[config.mk]
export PLATFORM = asap7
export DESIGN_NAME = minibyte_fetch
export DESIGN_NICKNAME = d
export VERILOG_FILES = /design/src/rtl/minibyte_pkg.sv /design/src/rtl/minibyte_fetch_timer.sv /design/src/rtl/minibyte_fetch.sv
export SDC_FILE = /design/constraint.sdc
export NUM_CORES = 1
export LEC_CHECK = 0
export BUFFER_PORTS_ARGS = -buffer_cell BUFx2_ASAP7_75t_R
export CAP_MARGIN = 20
export CORE_ASPECT_RATIO = 1.5
export CORE_MARGIN = 1
export CORE_UTILIZATION = 40
export CORNER = BC
export DETAILED_ROUTE_END_ITERATION = 7
export GPL_ROUTABILITY_DRIVEN = 0
export PLACE_DENSITY_LB_ADDON = 0.12
export SYNTH_ARGS = -nofsm -noshare
export SYNTH_HDL_FRONTEND = slang
export SYNTH_SLANG_ARGS = --single-unit
[constraint.sdc]
# times in ps, capacitances in fF
create_clock -name clk_in -period 150 [get_ports clk_in]
set_input_delay 30 -clock clk_in [delete_from_list [all_inputs] [get_ports clk_in]]
set_output_delay 30 -clock clk_in [all_outputs]
set_load 0.5 [all_outputs]
[src/rtl/minibyte_pkg.sv]
//------------------------------------------------------------------------------
// Module   : minibyte_pkg
// Purpose  : Shared fetch-sequencer constants: state encoding, opcode
//            immediate-flag bit, default memory timeout.
// Revision : 1.0 - initial release
//------------------------------------------------------------------------------
`default_nettype none

package minibyte_pkg;

    localparam logic [2:0] ST_IDLE      = 3'd0;
    localparam logic [2:0] ST_FETCH_OP  = 3'd1;
    localparam logic [2:0] ST_FETCH_IMM = 3'd2;
    localparam logic [2:0] ST_ISSUE     = 3'd3;
    localparam logic [2:0] ST_FAULT     = 3'd4;

    typedef enum logic [2:0] {
        S_IDLE      = ST_IDLE,
        S_FETCH_OP  = ST_FETCH_OP,
        S_FETCH_IMM = ST_FETCH_IMM,
        S_ISSUE     = ST_ISSUE,
        S_FAULT     = ST_FAULT
    } state_t;

    // Opcodes with this bit set carry a one-byte immediate.
    localparam int unsigned IMM_FLAG_BIT           = 7;
    localparam int unsigned TIMEOUT_CYCLES_DEFAULT = 15;

endpackage

`default_nettype wire

[src/rtl/minibyte_fetch_timer.sv]
//------------------------------------------------------------------------------
// Module   : minibyte_fetch_timer
// Purpose  : Memory wait counter; flags expiry on the wait cycle at which the
//            count reaches TIMEOUT_CYCLES.
// Revision : 1.0 - initial release
//------------------------------------------------------------------------------
`default_nettype none

module minibyte_fetch_timer #(
    parameter int unsigned TIMEOUT_CYCLES = 15
) (
    input  logic clk_in,
    input  logic rst_in,
    input  logic wait_i,
    output logic expired_o
);

    localparam int unsigned CW_RAW = $clog2(TIMEOUT_CYCLES + 1);
    localparam int unsigned CW     = (CW_RAW < 4) ? 4 : CW_RAW;
    localparam logic [CW-1:0] LIMIT = CW'(TIMEOUT_CYCLES);
    localparam logic [CW-1:0] ONE   = CW'(1);

    logic [CW-1:0] count_q;
    logic [CW-1:0] count_d;

    // Any non-waiting cycle (ready, flush, state change) restarts the count.
    assign count_d   = wait_i ? (count_q + ONE) : '0;
    assign expired_o = wait_i && (count_q == LIMIT);

    always_ff @(posedge clk_in) begin
        if (rst_in) begin
            count_q <= '0;
        end else begin
            count_q <= count_d;
        end
    end

endmodule

`default_nettype wire

[src/rtl/minibyte_fetch.sv]
//------------------------------------------------------------------------------
// Module   : minibyte_fetch
// Purpose  : minibyte instruction fetch sequencer (opcode + optional immediate).
//            Optional memory timeout fault: MINIBYTE_FETCH_TIMEOUT_EN.
// Revision : 1.0 - initial release
//------------------------------------------------------------------------------
`default_nettype none

module minibyte_fetch
    import minibyte_pkg::*;
#(
    parameter int unsigned TIMEOUT_CYCLES = TIMEOUT_CYCLES_DEFAULT
) (
    input  logic       clk_in,
    input  logic       rst_in,
    input  logic [7:0] pc_in,
    output logic       pc_inc_out,
    output logic [7:0] mem_addr_out,
    output logic       mem_req_out,
    input  logic [7:0] mem_rdata_in,
    input  logic       mem_ready_in,
    input  logic       flush_in,
    output logic [7:0] instr_opcode_out,
    output logic [7:0] instr_imm_out,
    output logic       instr_valid_out,
    input  logic       instr_ready_in,
    output logic       fault_out
);

    state_t     state_q;
    state_t     state_d;
    logic [7:0] opcode_q;
    logic [7:0] imm_q;
    logic [7:0] imm_d;
    logic       opcode_en;
    logic       imm_en;
    logic       w_timeout;

    // Strobes are decoded from the registered state so a zero-wait memory
    // completes a byte per cycle; the PC register absorbs back-to-back incs.
    always_comb begin
        state_d         = state_q;
        opcode_en       = 1'b0;
        imm_en          = 1'b0;
        imm_d           = mem_rdata_in;
        pc_inc_out      = 1'b0;
        mem_req_out     = 1'b0;
        mem_addr_out    = 8'h00;
        instr_valid_out = 1'b0;
        if (!rst_in) begin
            case (state_q)
                S_IDLE: begin
                    state_d = S_FETCH_OP;
                end
                S_FETCH_OP: begin
                    mem_req_out  = 1'b1;
                    mem_addr_out = pc_in;
                    if (flush_in) begin
                        state_d = S_FETCH_OP;
                    end else if (mem_ready_in) begin
                        opcode_en  = 1'b1;
                        imm_en     = 1'b1;
                        imm_d      = 8'h00;
                        pc_inc_out = 1'b1;
                        state_d    = mem_rdata_in[IMM_FLAG_BIT] ? S_FETCH_IMM : S_ISSUE;
                    end else if (w_timeout) begin
                        state_d = S_FAULT;
                    end
                end
                S_FETCH_IMM: begin
                    mem_req_out  = 1'b1;
                    mem_addr_out = pc_in;
                    if (flush_in) begin
                        state_d = S_FETCH_OP;
                    end else if (mem_ready_in) begin
                        imm_en     = 1'b1;
                        pc_inc_out = 1'b1;
                        state_d    = S_ISSUE;
                    end else if (w_timeout) begin
                        state_d = S_FAULT;
                    end
                end
                S_ISSUE: begin
                    instr_valid_out = !flush_in;
                    if (flush_in || instr_ready_in) begin
                        state_d = S_FETCH_OP;
                    end
                end
                S_FAULT: begin
                    state_d = S_FAULT;
                end
                default: begin
                    state_d = S_IDLE;
                end
            endcase
        end
    end

    always_ff @(posedge clk_in) begin
        if (rst_in) begin
            state_q  <= S_IDLE;
            opcode_q <= 8'h00;
            imm_q    <= 8'h00;
        end else begin
            state_q <= state_d;
            if (opcode_en) begin
                opcode_q <= mem_rdata_in;
            end
            if (imm_en) begin
                imm_q <= imm_d;
            end
        end
    end

    assign instr_opcode_out = opcode_q;
    assign instr_imm_out    = imm_q;

`ifdef MINIBYTE_FETCH_TIMEOUT_EN
    logic w_waiting;

    assign w_waiting = !rst_in && !mem_ready_in && !flush_in &&
                       ((state_q == S_FETCH_OP) || (state_q == S_FETCH_IMM));

    minibyte_fetch_timer #(
        .TIMEOUT_CYCLES (TIMEOUT_CYCLES)
    ) u_timer (
        .clk_in    (clk_in),
        .rst_in    (rst_in),
        .wait_i    (w_waiting),
        .expired_o (w_timeout)
    );

    assign fault_out = (state_q == S_FAULT);
`else
    assign w_timeout = 1'b0;
    assign fault_out = 1'b0;

    // TIMEOUT_CYCLES only has meaning when the timer is built in.
    if (TIMEOUT_CYCLES == 0) begin : g_timeout_unused
    end
`endif

endmodule

`default_nettype wire

# Word level (Yosys, flattened, before mapping)
# Cells that the tools add are included.
word_totals:
  reg_bits: 19
  input_bits: 21
  output_inout_bits: 28
  wordCells: 37
classes:
  eq_ne: 7
  n_mux: 22
  n_reduce_logical: 5
op_table:
  columns: ["op", "count"]
  rows:
  - ["8-bit 2-to-1 mux", 5]
  - ["3-bit 2-to-1 mux", 5]
  - ["3-bit case mux with 5 select lines", 1]
  - ["1-bit 2-to-1 mux", 11]
  - ["3-bit by 2-bit == test with 1-bit output, second input constant", 2]
  - ["3-bit != test, second input constant", 2]
  - ["3-bit by 1-bit == test with 1-bit output, second input constant", 1]
  - ["3-bit == test, second input constant", 1]
  - ["3-bit logical NOT", 1]
  - ["3-bit AND reduction", 1]
  - ["2-bit != test, second input constant", 1]
  - ["2-bit OR reduction", 1]
  - ["1-bit logical NOT", 1]
  - ["1-bit logical OR", 1]

# Logic depth before layout (Yosys ltp)
# Gate-level depths: netlist of the first run.
logic_depth:
  depth_word: 4
  mapped_depth: 6
  depth_no_buf: 4

# Least setup slack after synthesis of the first run
# Ideal clock, no wire load.
synth_timing:
  path_kind: "reg-to-reg"
  from: "register state_q[1]"
  to: "register opcode_q[3] (netlist: instr_opcode_out[3])"
  setup_time_ps: 15.2
  arrival_ps: 148.2
  required_ps: 134.8
  slack_ps: -13.4
  stages_incl_launch_ff: 7
  path_buffers: 2
  period_less_slack_ps: 163.4
  path_cell_list: "DFFHQNx1 > INVx2 > OR5x1 > BUFx6f > BUFx12f > NAND2x1 > OA211x2"
synth_via:
  elab_chain_len: 3
synth_lines:
  columns: ["item", "line", "text"]
  rows:
  - ["start, declared", "minibyte_fetch.sv:30", "state_t state_q;"]
  - ["start signal, assigned", "minibyte_fetch.sv:105", "state_q <= state_d;"]
  - ["3-bit by 1-bit == test with 1-bit output", "minibyte_fetch.sv:51", "case (state_q)"]
  - ["1-bit 2-to-1 mux", "minibyte_fetch.sv:51", null]
  - ["1-bit 2-to-1 mux", "minibyte_fetch.sv:50", "if (!rst_in) begin"]
  - ["end signal, assigned", "minibyte_fetch.sv:107", "opcode_q <= mem_rdata_in;"]
  - ["end, declared", "minibyte_fetch.sv:32", "logic [7:0] opcode_q;"]
# Every way passes these cells.
# A chain may end at the register's enable or synchronous reset.

# Final worst setup path of the first run
layout_timing:
  from: "register state_q[1]"
  to: "output port mem_addr_out[4]"
layout_via:
  elab_chain_len: 4
  elab_cells_between_ends: 5
  classes_between: "eq/ne (2); mux (2); reduce/logical (1)"
layout_lines:
  columns: ["item", "line", "text"]
  rows:
  - ["3-bit by 2-bit == test with 1-bit output / 3-bit by 1-bit == test with 1-bit output (equally long branches)", "minibyte_fetch.sv:51", null]
  - ["2-bit OR reduction (no source line) *", null, null]
  - ["8-bit 2-to-1 mux *", "minibyte_fetch.sv:51", null]
  - ["8-bit 2-to-1 mux *", "minibyte_fetch.sv:50", null]
  - ["end, declared", "minibyte_fetch.sv:18", "output logic [7:0] mem_addr_out,"]
# Every way passes the cells marked *; elsewhere a longest branch is shown, timed or not.

==> results.md, run 1 <==
* Largest net degree at the start of global routing at 13
* Mapped Nets at roughly 120
* Die area at ~59 sq um
* Share of post-route cells with drive strength above 1 at 59.1%
* I/O Pins at a little under 50
* Worst VDD drop at ~0.011 V
* Worst clock skew at about 3.2 ps
* Slew HR at approximately nine tenths
* Ys Warns at 1
* CP max stage delay at 48 ps
* Core ar. at ~31 sq um
* Sum Neg Setup Slack at -797 ps
* Crit-path max FO at 5
* Post-synthesis cell area at roughly 13 sq um
* # clock sinks at 19
* Fin crit share at 129%
* Die X-Extent at approximately 6.6 um
* R2r worst-path depth at 7
* Hold path start: mem_rdata_in[6]
* Status: finished, violations left
* Final Hold Fails at 0
* Crit. End Element: primary output
* WL M4 at approximately 23 um
* DPL Wire Length at around 230 um
* Max cap viols at 0
* CTS Buffer Depth at 2
* Unrepaired setup endpoints after global routing: yes
* Seq/Total Area, Yosys at 43.5%
* Clock transition at path regs at around 25 ps
* Die Ht at 8.91 um
* Slew Viols, Final at 0
* Crit path launch: state_q[1]
* Req. time, crit path at 120 ps
* Root buf cell: BUFx2
* Failing checks: negative setup slack
* Setup violations, final at 28
* Setup slack, reg-to-reg at -27 ps
* FP Rows at 25
* CTS tree: built
* N_diodes at 0
* Clock Latency Late Sink at approximately 34 ps
* First-pass GRT wire length at 503 um
* Synth cell types at 23
* HP Class: in2reg
* Overflow after GRT at 0
* Seq cells post-synth at 19
* IO buf count at between 40 and 50
* Initial Utilization at around two fifths
* Post-route minimum period at a little under 200 ps
* Worst path cell trace: XOR2x1 > AND3x4 > AND2x2 > BUFx2
* DR iter-0 viols at 35
* FMAX at a little over 5000 MHz
* Vias post-DR at roughly 1100
* Mapped Cells at 98
* H-tree Lvls at 1
* Reg-to-reg endpoint: instr_opcode_out[1]
* DR DRC count at 0
* Final worst slack at -42.9 ps
* Antenna Violating Nets Remaining at 0
* CTS Buf Count at 3
* Static Leak at between 10 and 15 nW
* Crit path DAT at roughly 160 ps
* Routed wl M3 at ~160 um
* WHS Endpoint: instr_imm_out[6]
* Wl on M2 at roughly 90 um
* Slew @ Worst Pin at around 35 ps
* Mapped Avg Cell Area at 0.130 sq um
* Drt pass-1 iters at 2
* Worst Hold Path Cells at 2
* Vias per cell at between 5 and 6
* Power Total at 0.000430 W
* Pwr/cell area at 22300 nW/um^2
* Area growth, synth to finish at 51.7%
* Vias in the first global route at roughly 1200
* Reg2reg start: state_q[1]
* Worst setup path class: reg2out
* Slowest stage cell, crit path: DFFHQNx2
* Net count reported at finish at approximately 180
* CP Launch Type: flip-flop
* Dpl ws at -21.8 ps
* Drt wl/cell at 1.45 um
* Final WL at roughly 300 um
* Total track usage at 6.71%
==> how the worst max path moves through the flow <==
stage,to,slack [ps],depth (start not counted)
floorplan,instr_opcode_out[3],-10,6
global placement,mem_addr_out[6],-19,4
detailed placement,mem_addr_out[1],-22,4
CTS,mem_addr_out[1],-44,4
global route,mem_addr_out[7],-47,4
finish,mem_addr_out[4],-43,4
==> critical path, delay by kind of cell (launching register included) <==
family,cells,cell delay (ps)
flip-flops,1,48
AND/OR/NAND/NOR,2,41
buffers and inverters,1,12
XOR/XNOR,1,26
==> metal layers <==
layer / track usage [%] / vias to the layer above / share of wire, %
M2: 10.8 / 537 / 30
M4: 2.33 / 36 / 7.6
M5: 3.74 / 0 / 9.9
M3: 15.4 / 73 / 52
M7: 0 / - / 0
M1: - / 451 / -
M6: 0 / 0 / 0
==> Yosys cell counts (all sizes together) <==
cell | n | area (sq um)
INV | 23 | 1.05
DFFHQN | 19 | 5.54
AND2 | 8 | 0.700
AO32 | 8 | 0.933
NAND2 | 8 | 0.700
OA211 | 8 | 0.933
BUF | 6 | 0.773
AND4 | 5 | 0.510
AND5 | 2 | 0.408
NOR2 | 2 | 0.175
AND3 | 1 | 0.0875
AO21 | 1 | 0.0875
AO22 | 1 | 0.131
AOI211 | 1 | 0.175
OA21 | 1 | 0.102
OR3 | 1 | 0.0875
OR5 | 1 | 0.117
TIELO | 1 | 0.0437
XOR2 | 1 | 0.175
==> sequential cells by signal, summed over array words and instances, names as in the netlist <==
register and cells:
instr_imm_out 8, state_q 3, instr_opcode_out 8
==> power by group <==
part / switching [W] / internal (W) / total, W
Clock: 0.0000599 / 0.0000721 / 0.000132
Combinational: 0.0000373 / 0.0000528 / 0.0000901
Sequential: 0.00000533 / 0.000202 / 0.000208
Total: 0.000102 / 0.000327 / 0.000430
==> cells by family after synthesis <==
logic type	after synthesis	synth area share (%)
buffers and inverters	29	14.3
and+or+nand+nor	28	21.9
DFF	19	43.5
AOI/OAI and AO/OA	20	18.6
xor gates and xnor gates	1	1.37
other	1	0.344
==> placed cells by master, fill, tap and decap left out <==
cell      instances
AO21x1            1
AND5x1            1
DFFHQNx1         16
OA211x2           8
AND5x2            1
AND3x4            1
TIELOx1           1
NOR2x2            1
OR5x1             1
OR3x1             1
NAND2x2           1
INVx1            20
NAND2x1           7
AO32x1            8
BUFx2            44
BUFx12            1
AND2x2            8
AND4x1            5
INVx2             3
BUFx3            17
AO22x1            1
AOI211x1          1
BUFx6f            4
OA21x2            1
XOR2x1            1
NOR2x1            1
AND3x2            1
DFFHQNx2          3
==> per-stage QoR <==
step / utilization [%] / hold slack, ps / instance area [sq um] / cells
2_1_floorplan: - / 35.2 / 12.8 / 98
3_3_place_gp: 57.6 / 43.0 / 17.6 / 197
3_5_place_dp: 57.6 / 43.4 / 17.6 / 197
4_1_cts: 62.4 / 8.73 / 19.1 / 208
5_1_grt: 63.0 / 9.13 / 19.3 / 209
6_report: 63.0 / 9.88 / 19.3 / 209
==> timing repair <==
action	4_1_cts	5_1_grt
pin swaps	13	2
gates cloned	3	0
endpoints found under the hold margin	0	0
setup endpoints to repair	27	28
setup buffers	4	2
hold buffers	0	0
gates resized for setup	14	2
==> layout make-up <==
type	instances	area, sq um
inverter	23	1.05
fill	182	11.3
sequential	19	5.58
multi-input combinational	50	5.66
clock buffer	4	0.452
tap	50	1.46
tie	1	0.0437
timing repair buffer	62	5.06
Note: power is estimated with default switching activity, not from simulation.
==> run 2, diff against run 1 <==
==> constraint.sdc (replaced) <==
# times in ps, capacitances in fF
create_clock -name clk_in -period 250 [get_ports clk_in]
set_input_delay 50 -clock clk_in [delete_from_list [all_inputs] [get_ports clk_in]]
set_output_delay 50 -clock clk_in [all_outputs]
set_load 0.5 [all_outputs]
==> run 2 against run 1 <==
- largest power group unchanged
- register-to-register slack improved by 110 ps
- the run now ends clean
- critical path depth did not move
- power fell by 42%
==> results.md, run 2 (synthesis results as in run 1) <==
* Hold buffers post-CTS at 0 (unchanged)
* Slew @ Worst Pin at 48.5 ps (+13.0 ps)
* Reg area at 5.54 sq um (-0.78%)
* Req. time, crit path at 200 ps (+80 ps)
* Clock transition at path regs at 25 ps (about the same)
* Vias per cell at 5.42 (+3.2%)
* Static Leak at 10.1 nW (-20%)
* Antenna Violating Nets Remaining at 0 (unchanged)
* Commonest non-fill, non-tap cell in the layout: BUFx2
* H-tree Lvls at 1 (unchanged)
* Clock network fraction of total power at 32.0% (+1.3 points)
* Drt pass-1 iters at 2 (unchanged)
* Drt wl/cell at 1.35 um (-6.6%)
* Die Ht at 8.91 um (unchanged)
* CTS Buffer Depth at 2 (unchanged)
* HP Class: in2reg
* Final Hold Fails at 0 (unchanged)
* CTS Buf Count at 3 (unchanged)
* Max cap viols at 0 (unchanged)
* # clock sinks at 19 (unchanged)
* IO buf count at 47 (unchanged)
* Total track usage at 5.85% (-0.86 points)
* Fin crit share at between 90% and 100%
* Clock Latency Late Sink at 34 ps (about the same)
* Postcts setup bufs at 0 (-4)
* Pwr/cell area at 14200 nW/um^2 (-36%)
* Vias post-DR at 1056 (-3.7%)
* Sum Neg Setup Slack at 0 ps (+797 ps)
* Power Total at 0.000248 W (-42%)
* N_diodes at 0 (unchanged)
* Unrepaired setup endpoints after global routing: no
* Register share of total power at 50.5% (+2.2 points)
* Combinational group share of total power at 17.5% (-3.5 points)
* Commonest cells after routing, fill and taps aside: 50 x BUFx2, 20 x INVx1, 19 x DFFHQNx1
* FP Rows at 25 (unchanged)
* Core ar. at 30.6 sq um (unchanged)
* Slew HR at 84.9% (-4.1 points)
* First-pass GRT wire length at 440 um (-13%)
* Resized cells post-CTS at 0 (-14)
* I/O Pins at 49 (unchanged)
* Setup slack, reg-to-reg at 79 ps (+107 ps)
* Worst clock skew at 2.84 ps (-0.332 ps)
* Pint at 0.000189 W (-42%)
* Status: completed
* Die X-Extent at 6.61 um (unchanged)
* Overflow after GRT at 0 (unchanged)
* NetSw at 0.0000588 W (-43%)
* Worst VDD drop at 0.00524 V (-51%)
* Worst path cell trace: XOR2x1 > AND3x1 > AND2x2 > BUFx2
* Multi-input logic area at 5.32 sq um (-5.9%)
* Switching Fraction at 23.7% (-0.14 points)
* CP Launch Type: flip-flop
* CP max stage delay at 58 ps (+10 ps)
* Area growth, synth to finish at 37.2%
* DR DRC count at 0 (unchanged)
* DPL Wire Length at 219 um (-3.5%)
* Net count reported at finish at 167 (-7.7%)
* CTS tree: built
* Slew Viols, Final at 0 (unchanged)
* Crit-path max FO at 9 (+4)
* Worst setup path class: reg2out
* Die area at 58.8 sq um (unchanged)
* Crit. End Element: primary output
* Crit path DAT at 188 ps (+25 ps)
* Vias in the first global route at 1071 (-8.1%)
* Setup violations, final at 0 (-100%)
* FMAX at about 4200 MHz
* Root buf cell: BUFx2
* Slowest stage cell, crit path: DFFHQNx1
* Initial Utilization at 41.6% (unchanged)
* Largest net degree at the start of global routing at 25 (+12)
* Share of post-route cells with drive strength above 1 at 51.0% (-8.1 points)
* Final WL at 264 um (-13%)
* Layout fillers at 187 (+2.7%)
* DR iter-0 viols at 30 (-14%)
* Post-route minimum period at about 240 ps
==> run 2: cell types whose count changed in the layout (fill, tap and decap cells not counted), moves of 3 or more <==
cell      before  now
BUFx2         44   50
BUFx3         17    2
BUFx6f         4    0
DFFHQNx1      16   19
DFFHQNx2       3    0
==> run 2: worst paths after layout <==
kind / startpoint / to / depth (start not counted)
setup reg to reg: state_q[2] / instr_opcode_out[4] / 5
setup / recovery: state_q[1] / mem_addr_out[3] / 4
hold / removal: mem_rdata_in[3] / instr_imm_out[3] / 2
hold reg to reg: instr_imm_out[5] / instr_imm_out[5] / 2
==> run 2: area by class of cell <==
| cell class | count | area share, % |
|---|---|---|
| sequential | 19 | 31.7 |
| multi-input combinational | 49 | 30.5 |
| timing repair buffer | 49 | 20.6 |
| tap | 50 | 8.35 |
| inverter | 23 | 6.01 |
| clock buffer | 4 | 2.59 |
| tie | 1 | 0.250 |
==> run 2: power groups by stage <==
stage          sequential [W]  combinational (W)  clock (W)
3_3_place_gp         0.000130          0.0000434          0
2_1_floorplan        0.000130          0.0000276          0
5_1_grt              0.000126          0.0000459  0.0000828
6_report             0.000125          0.0000434  0.0000793
3_5_place_dp         0.000130          0.0000436          0
4_1_cts              0.000125          0.0000438  0.0000802
==> run 2: per-layer routing <==
metal	vias up	wire (um)	track usage [%]
M1	422	-	-
M2	525	82	9.83
M3	73	127	12.4
M4	36	25	2.33
M5	0	29	3.81
M6	0	0	0
M7	-	0	0
==> run 2: worst max-delay path: cells and delay by family (launching register included) <==
kind / cells / cell delay (ps)
XOR/XNOR: 1 / 27
AND/OR/NAND/NOR: 2 / 56
buffers and inverters: 1 / 13
flip-flops: 1 / 58
==> run 2: stage by stage <==
step / setup WS, ps / hold slack [ps] / std cells / instance area (sq um) / utilization, %
3_3_place_gp: 54.4 / 43.0 / 191 / 17.0 / 55.6
3_5_place_dp: 52.2 / 43.3 / 191 / 17.0 / 55.6
4_1_cts: 12.0 / 29.1 / 195 / 17.5 / 57.0
6_report: 11.6 / 29.5 / 195 / 17.5 / 57.0
2_1_floorplan: 68.4 / 42.7 / 98 / 12.7 / -
5_1_grt: 4.24 / 27.8 / 195 / 17.5 / 57.0
==> run 3, diff against run 2 <==
--- a/config.mk
+++ b/config.mk
@@ -5,15 +5,16 @@
 export SDC_FILE = /design/constraint.sdc
 export NUM_CORES = 1
 export LEC_CHECK = 0
-export BUFFER_PORTS_ARGS = -buffer_cell BUFx2_ASAP7_75t_R
 export CAP_MARGIN = 20
 export CORE_ASPECT_RATIO = 1.5
 export CORE_MARGIN = 1
 export CORE_UTILIZATION = 40
 export CORNER = BC
 export DETAILED_ROUTE_END_ITERATION = 7
+export DONT_BUFFER_PORTS = 1
 export GPL_ROUTABILITY_DRIVEN = 0
 export PLACE_DENSITY_LB_ADDON = 0.12
+export SLEW_MARGIN = 5
 export SYNTH_ARGS = -nofsm -noshare
 export SYNTH_HDL_FRONTEND = slang
 export SYNTH_SLANG_ARGS = --single-unit
==> run 3 against run 2 <==
- clock-buffer cell count unchanged
- worst hold slack worse by 12 ps
- routed wire length shrank 7.2%
- clock skew is 0.67 ps lower
- via count is 21% lower
- sequential share of layout area is 8.4 points higher
- final area decreased by 21%
- register-to-register slack about the same
- sequential cell count stayed put
- combinational power decreased by 39%
- sequential power about the same
- critical endpoint is now mem_addr_out[6]
==> results.md, run 3 (synthesis results as in run 1) <==
* Root buf cell: BUFx2
* Hold buffers post-CTS at 0 (unchanged)
* Clock Latency Late Sink at 33 ps (about the same)
* Slew @ Worst Pin at 62.5 ps (+14.0 ps)
* IO buf count at 0 (-100%)
* Crit. End Element: primary output
* HP Class: in2reg
* I/O Pins at 49 (unchanged)
* Initial Utilization at 41.6% (unchanged)
* Die Ht at 8.91 um (unchanged)
* Req. time, crit path at 200 ps (about the same)
* Area growth, synth to finish at 8.37%
* CTS tree: built
* Clock network fraction of total power at 26.9% (-5.1 points)
* H-tree Lvls at 1 (unchanged)
* Layout fillers at 177 (-5.3%)
* Slew Viols, Final at 0 (unchanged)
* DR DRC count at 0 (unchanged)
* Worst setup path class: reg2out
* Crit path DAT at 176 ps (-12 ps)
* FMAX at 4420 MHz (+5.3%)
* Unrepaired setup endpoints after global routing: no
* Status: completed
* Multi-input logic area at 5.32 sq um (unchanged)
* Register share of total power at 60.3% (+9.8 points)
* # clock sinks at 19 (unchanged)
* Net count reported at finish at 119 (-29%)
* Postcts setup bufs at 0 (unchanged)
* Sum Neg Setup Slack at 0 ps (unchanged)
* Pwr/cell area at 15100 nW/um^2 (+6.1%)
* Die X-Extent at 6.61 um (unchanged)
* DPL Wire Length at 193 um (-12%)
* Share of post-route cells with drive strength above 1 at 26.8% (-24 points)
* Overflow after GRT at 0 (unchanged)
* Resized cells post-CTS at 0 (unchanged)
* Max cap viols at 0 (unchanged)
* NetSw at 0.0000523 W (-11%)
* Largest net degree at the start of global routing at 25 (unchanged)
* Die area at 58.8 sq um (unchanged)
* Combinational group share of total power at 12.8% (-4.7 points)
* DR iter-0 viols at 19 (-37%)
* Drt pass-1 iters at 2 (unchanged)
* Slew HR at 80.5% (-4.4 points)
* Worst clock skew at 2.17 ps (-0.672 ps)
* Reg area at 5.54 sq um (unchanged)
* Vias post-DR at 837 (-21%)
* Power Total at 0.000208 W (-16%)
* CP Launch Type: flip-flop
* Static Leak at 7.41 nW (-27%)
* Worst VDD drop at 0.00455 V (-13%)
* CTS Buf Count at 3 (unchanged)
* FP Rows at 25 (unchanged)
* Drt wl/cell at 1.67 um (+23%)
* Final WL at 245 um (-7.2%)
* Post-route minimum period at 226 ps (-12.0 ps)
* Fin crit share at 90.6% (-4.8 points)
* Commonest non-fill, non-tap cell in the layout: INVx1
* First-pass GRT wire length at 382 um (-13%)
* Switching Fraction at 25.2% (+1.5 points)
* Commonest cells after routing, fill and taps aside: 20 x INVx1, 19 x DFFHQNx1
* Pint at 0.000155 W (-18%)
* CTS Buffer Depth at 2 (unchanged)
* N_diodes at 0 (unchanged)
* Vias per cell at 5.69 (+5.1%)
* Worst path cell trace: XOR2x1 > AND3x1 > AND2x2
* Clock transition at path regs at 23 ps (-2 ps)
* Crit-path max FO at 9 (unchanged)
* Antenna Violating Nets Remaining at 0 (unchanged)
* Core ar. at 30.6 sq um (unchanged)
* Slowest stage cell, crit path: DFFHQNx1
* Vias in the first global route at 815 (-24%)
* Setup violations, final at 0 (unchanged)
* Total track usage at 5.18% (-0.67 points)
* CP max stage delay at 59 ps (about the same)
* Final Hold Fails at 0 (unchanged)
-- run 3: stage by stage --
stage	std cells	setup WS [ps]	hold WS, ps	util, %	cell area (sq um)
after detailed placement	143	60.7	44.5	44.1	13.5
after global routing	147	16.3	16.1	45.0	13.8
after floorplan	98	68.4	42.7	-	12.7
final	147	23.6	17.5	45.0	13.8
after CTS	147	23.3	17.0	45.0	13.8
after global placement	143	61.3	44.3	44.1	13.5
-- run 3: final timing paths --
path               startpoint             endpoint  cells past startpoint  slack [ps]
min reg2reg  instr_imm_out[6]     instr_imm_out[6]                      2          45
max                state_q[1]      mem_addr_out[6]                      3          24
max reg2reg        state_q[2]  instr_opcode_out[6]                      5          79
min           mem_rdata_in[3]     instr_imm_out[3]                      1          18
-- run 3: cell type report --
cell class | count | area share [%]
sequential | 19 | 40.2
timing repair buffer | 1 | 0.634
multi-input combinational | 49 | 38.6
inverter | 23 | 7.61
tap | 50 | 10.6
tie | 1 | 0.317
clock buffer | 4 | 2.11
-- run 3: power groups by stage --
stage | logic [W] | registers (W) | clock network [W]
6_report | 0.0000266 | 0.000125 | 0.0000559
5_1_grt | 0.0000284 | 0.000126 | 0.0000598
4_1_cts | 0.0000270 | 0.000125 | 0.0000576
3_5_place_dp | 0.0000268 | 0.000130 | 0
3_3_place_gp | 0.0000268 | 0.000130 | 0
2_1_floorplan | 0.0000276 | 0.000130 | 0
-- run 3: layer usage --
| metal | vias to the layer above | wire length (um) | GRT usage (%) |
|---|---|---|---|
| M1 | 325 | - | - |
| M2 | 414 | 75 | 9.46 |
| M3 | 64 | 107 | 9.75 |
| M4 | 34 | 29 | 3.20 |
| M5 | 0 | 33 | 3.09 |
| M6 | 0 | 0 | 0 |
| M7 | - | 0 | 0 |
-- run 3: worst max-delay path: cells and delay by family (launching register included) --
kind | cells | cell delay [ps]
flip-flops | 1 | 59
XOR/XNOR | 1 | 27
AND/OR/NAND/NOR | 2 | 56
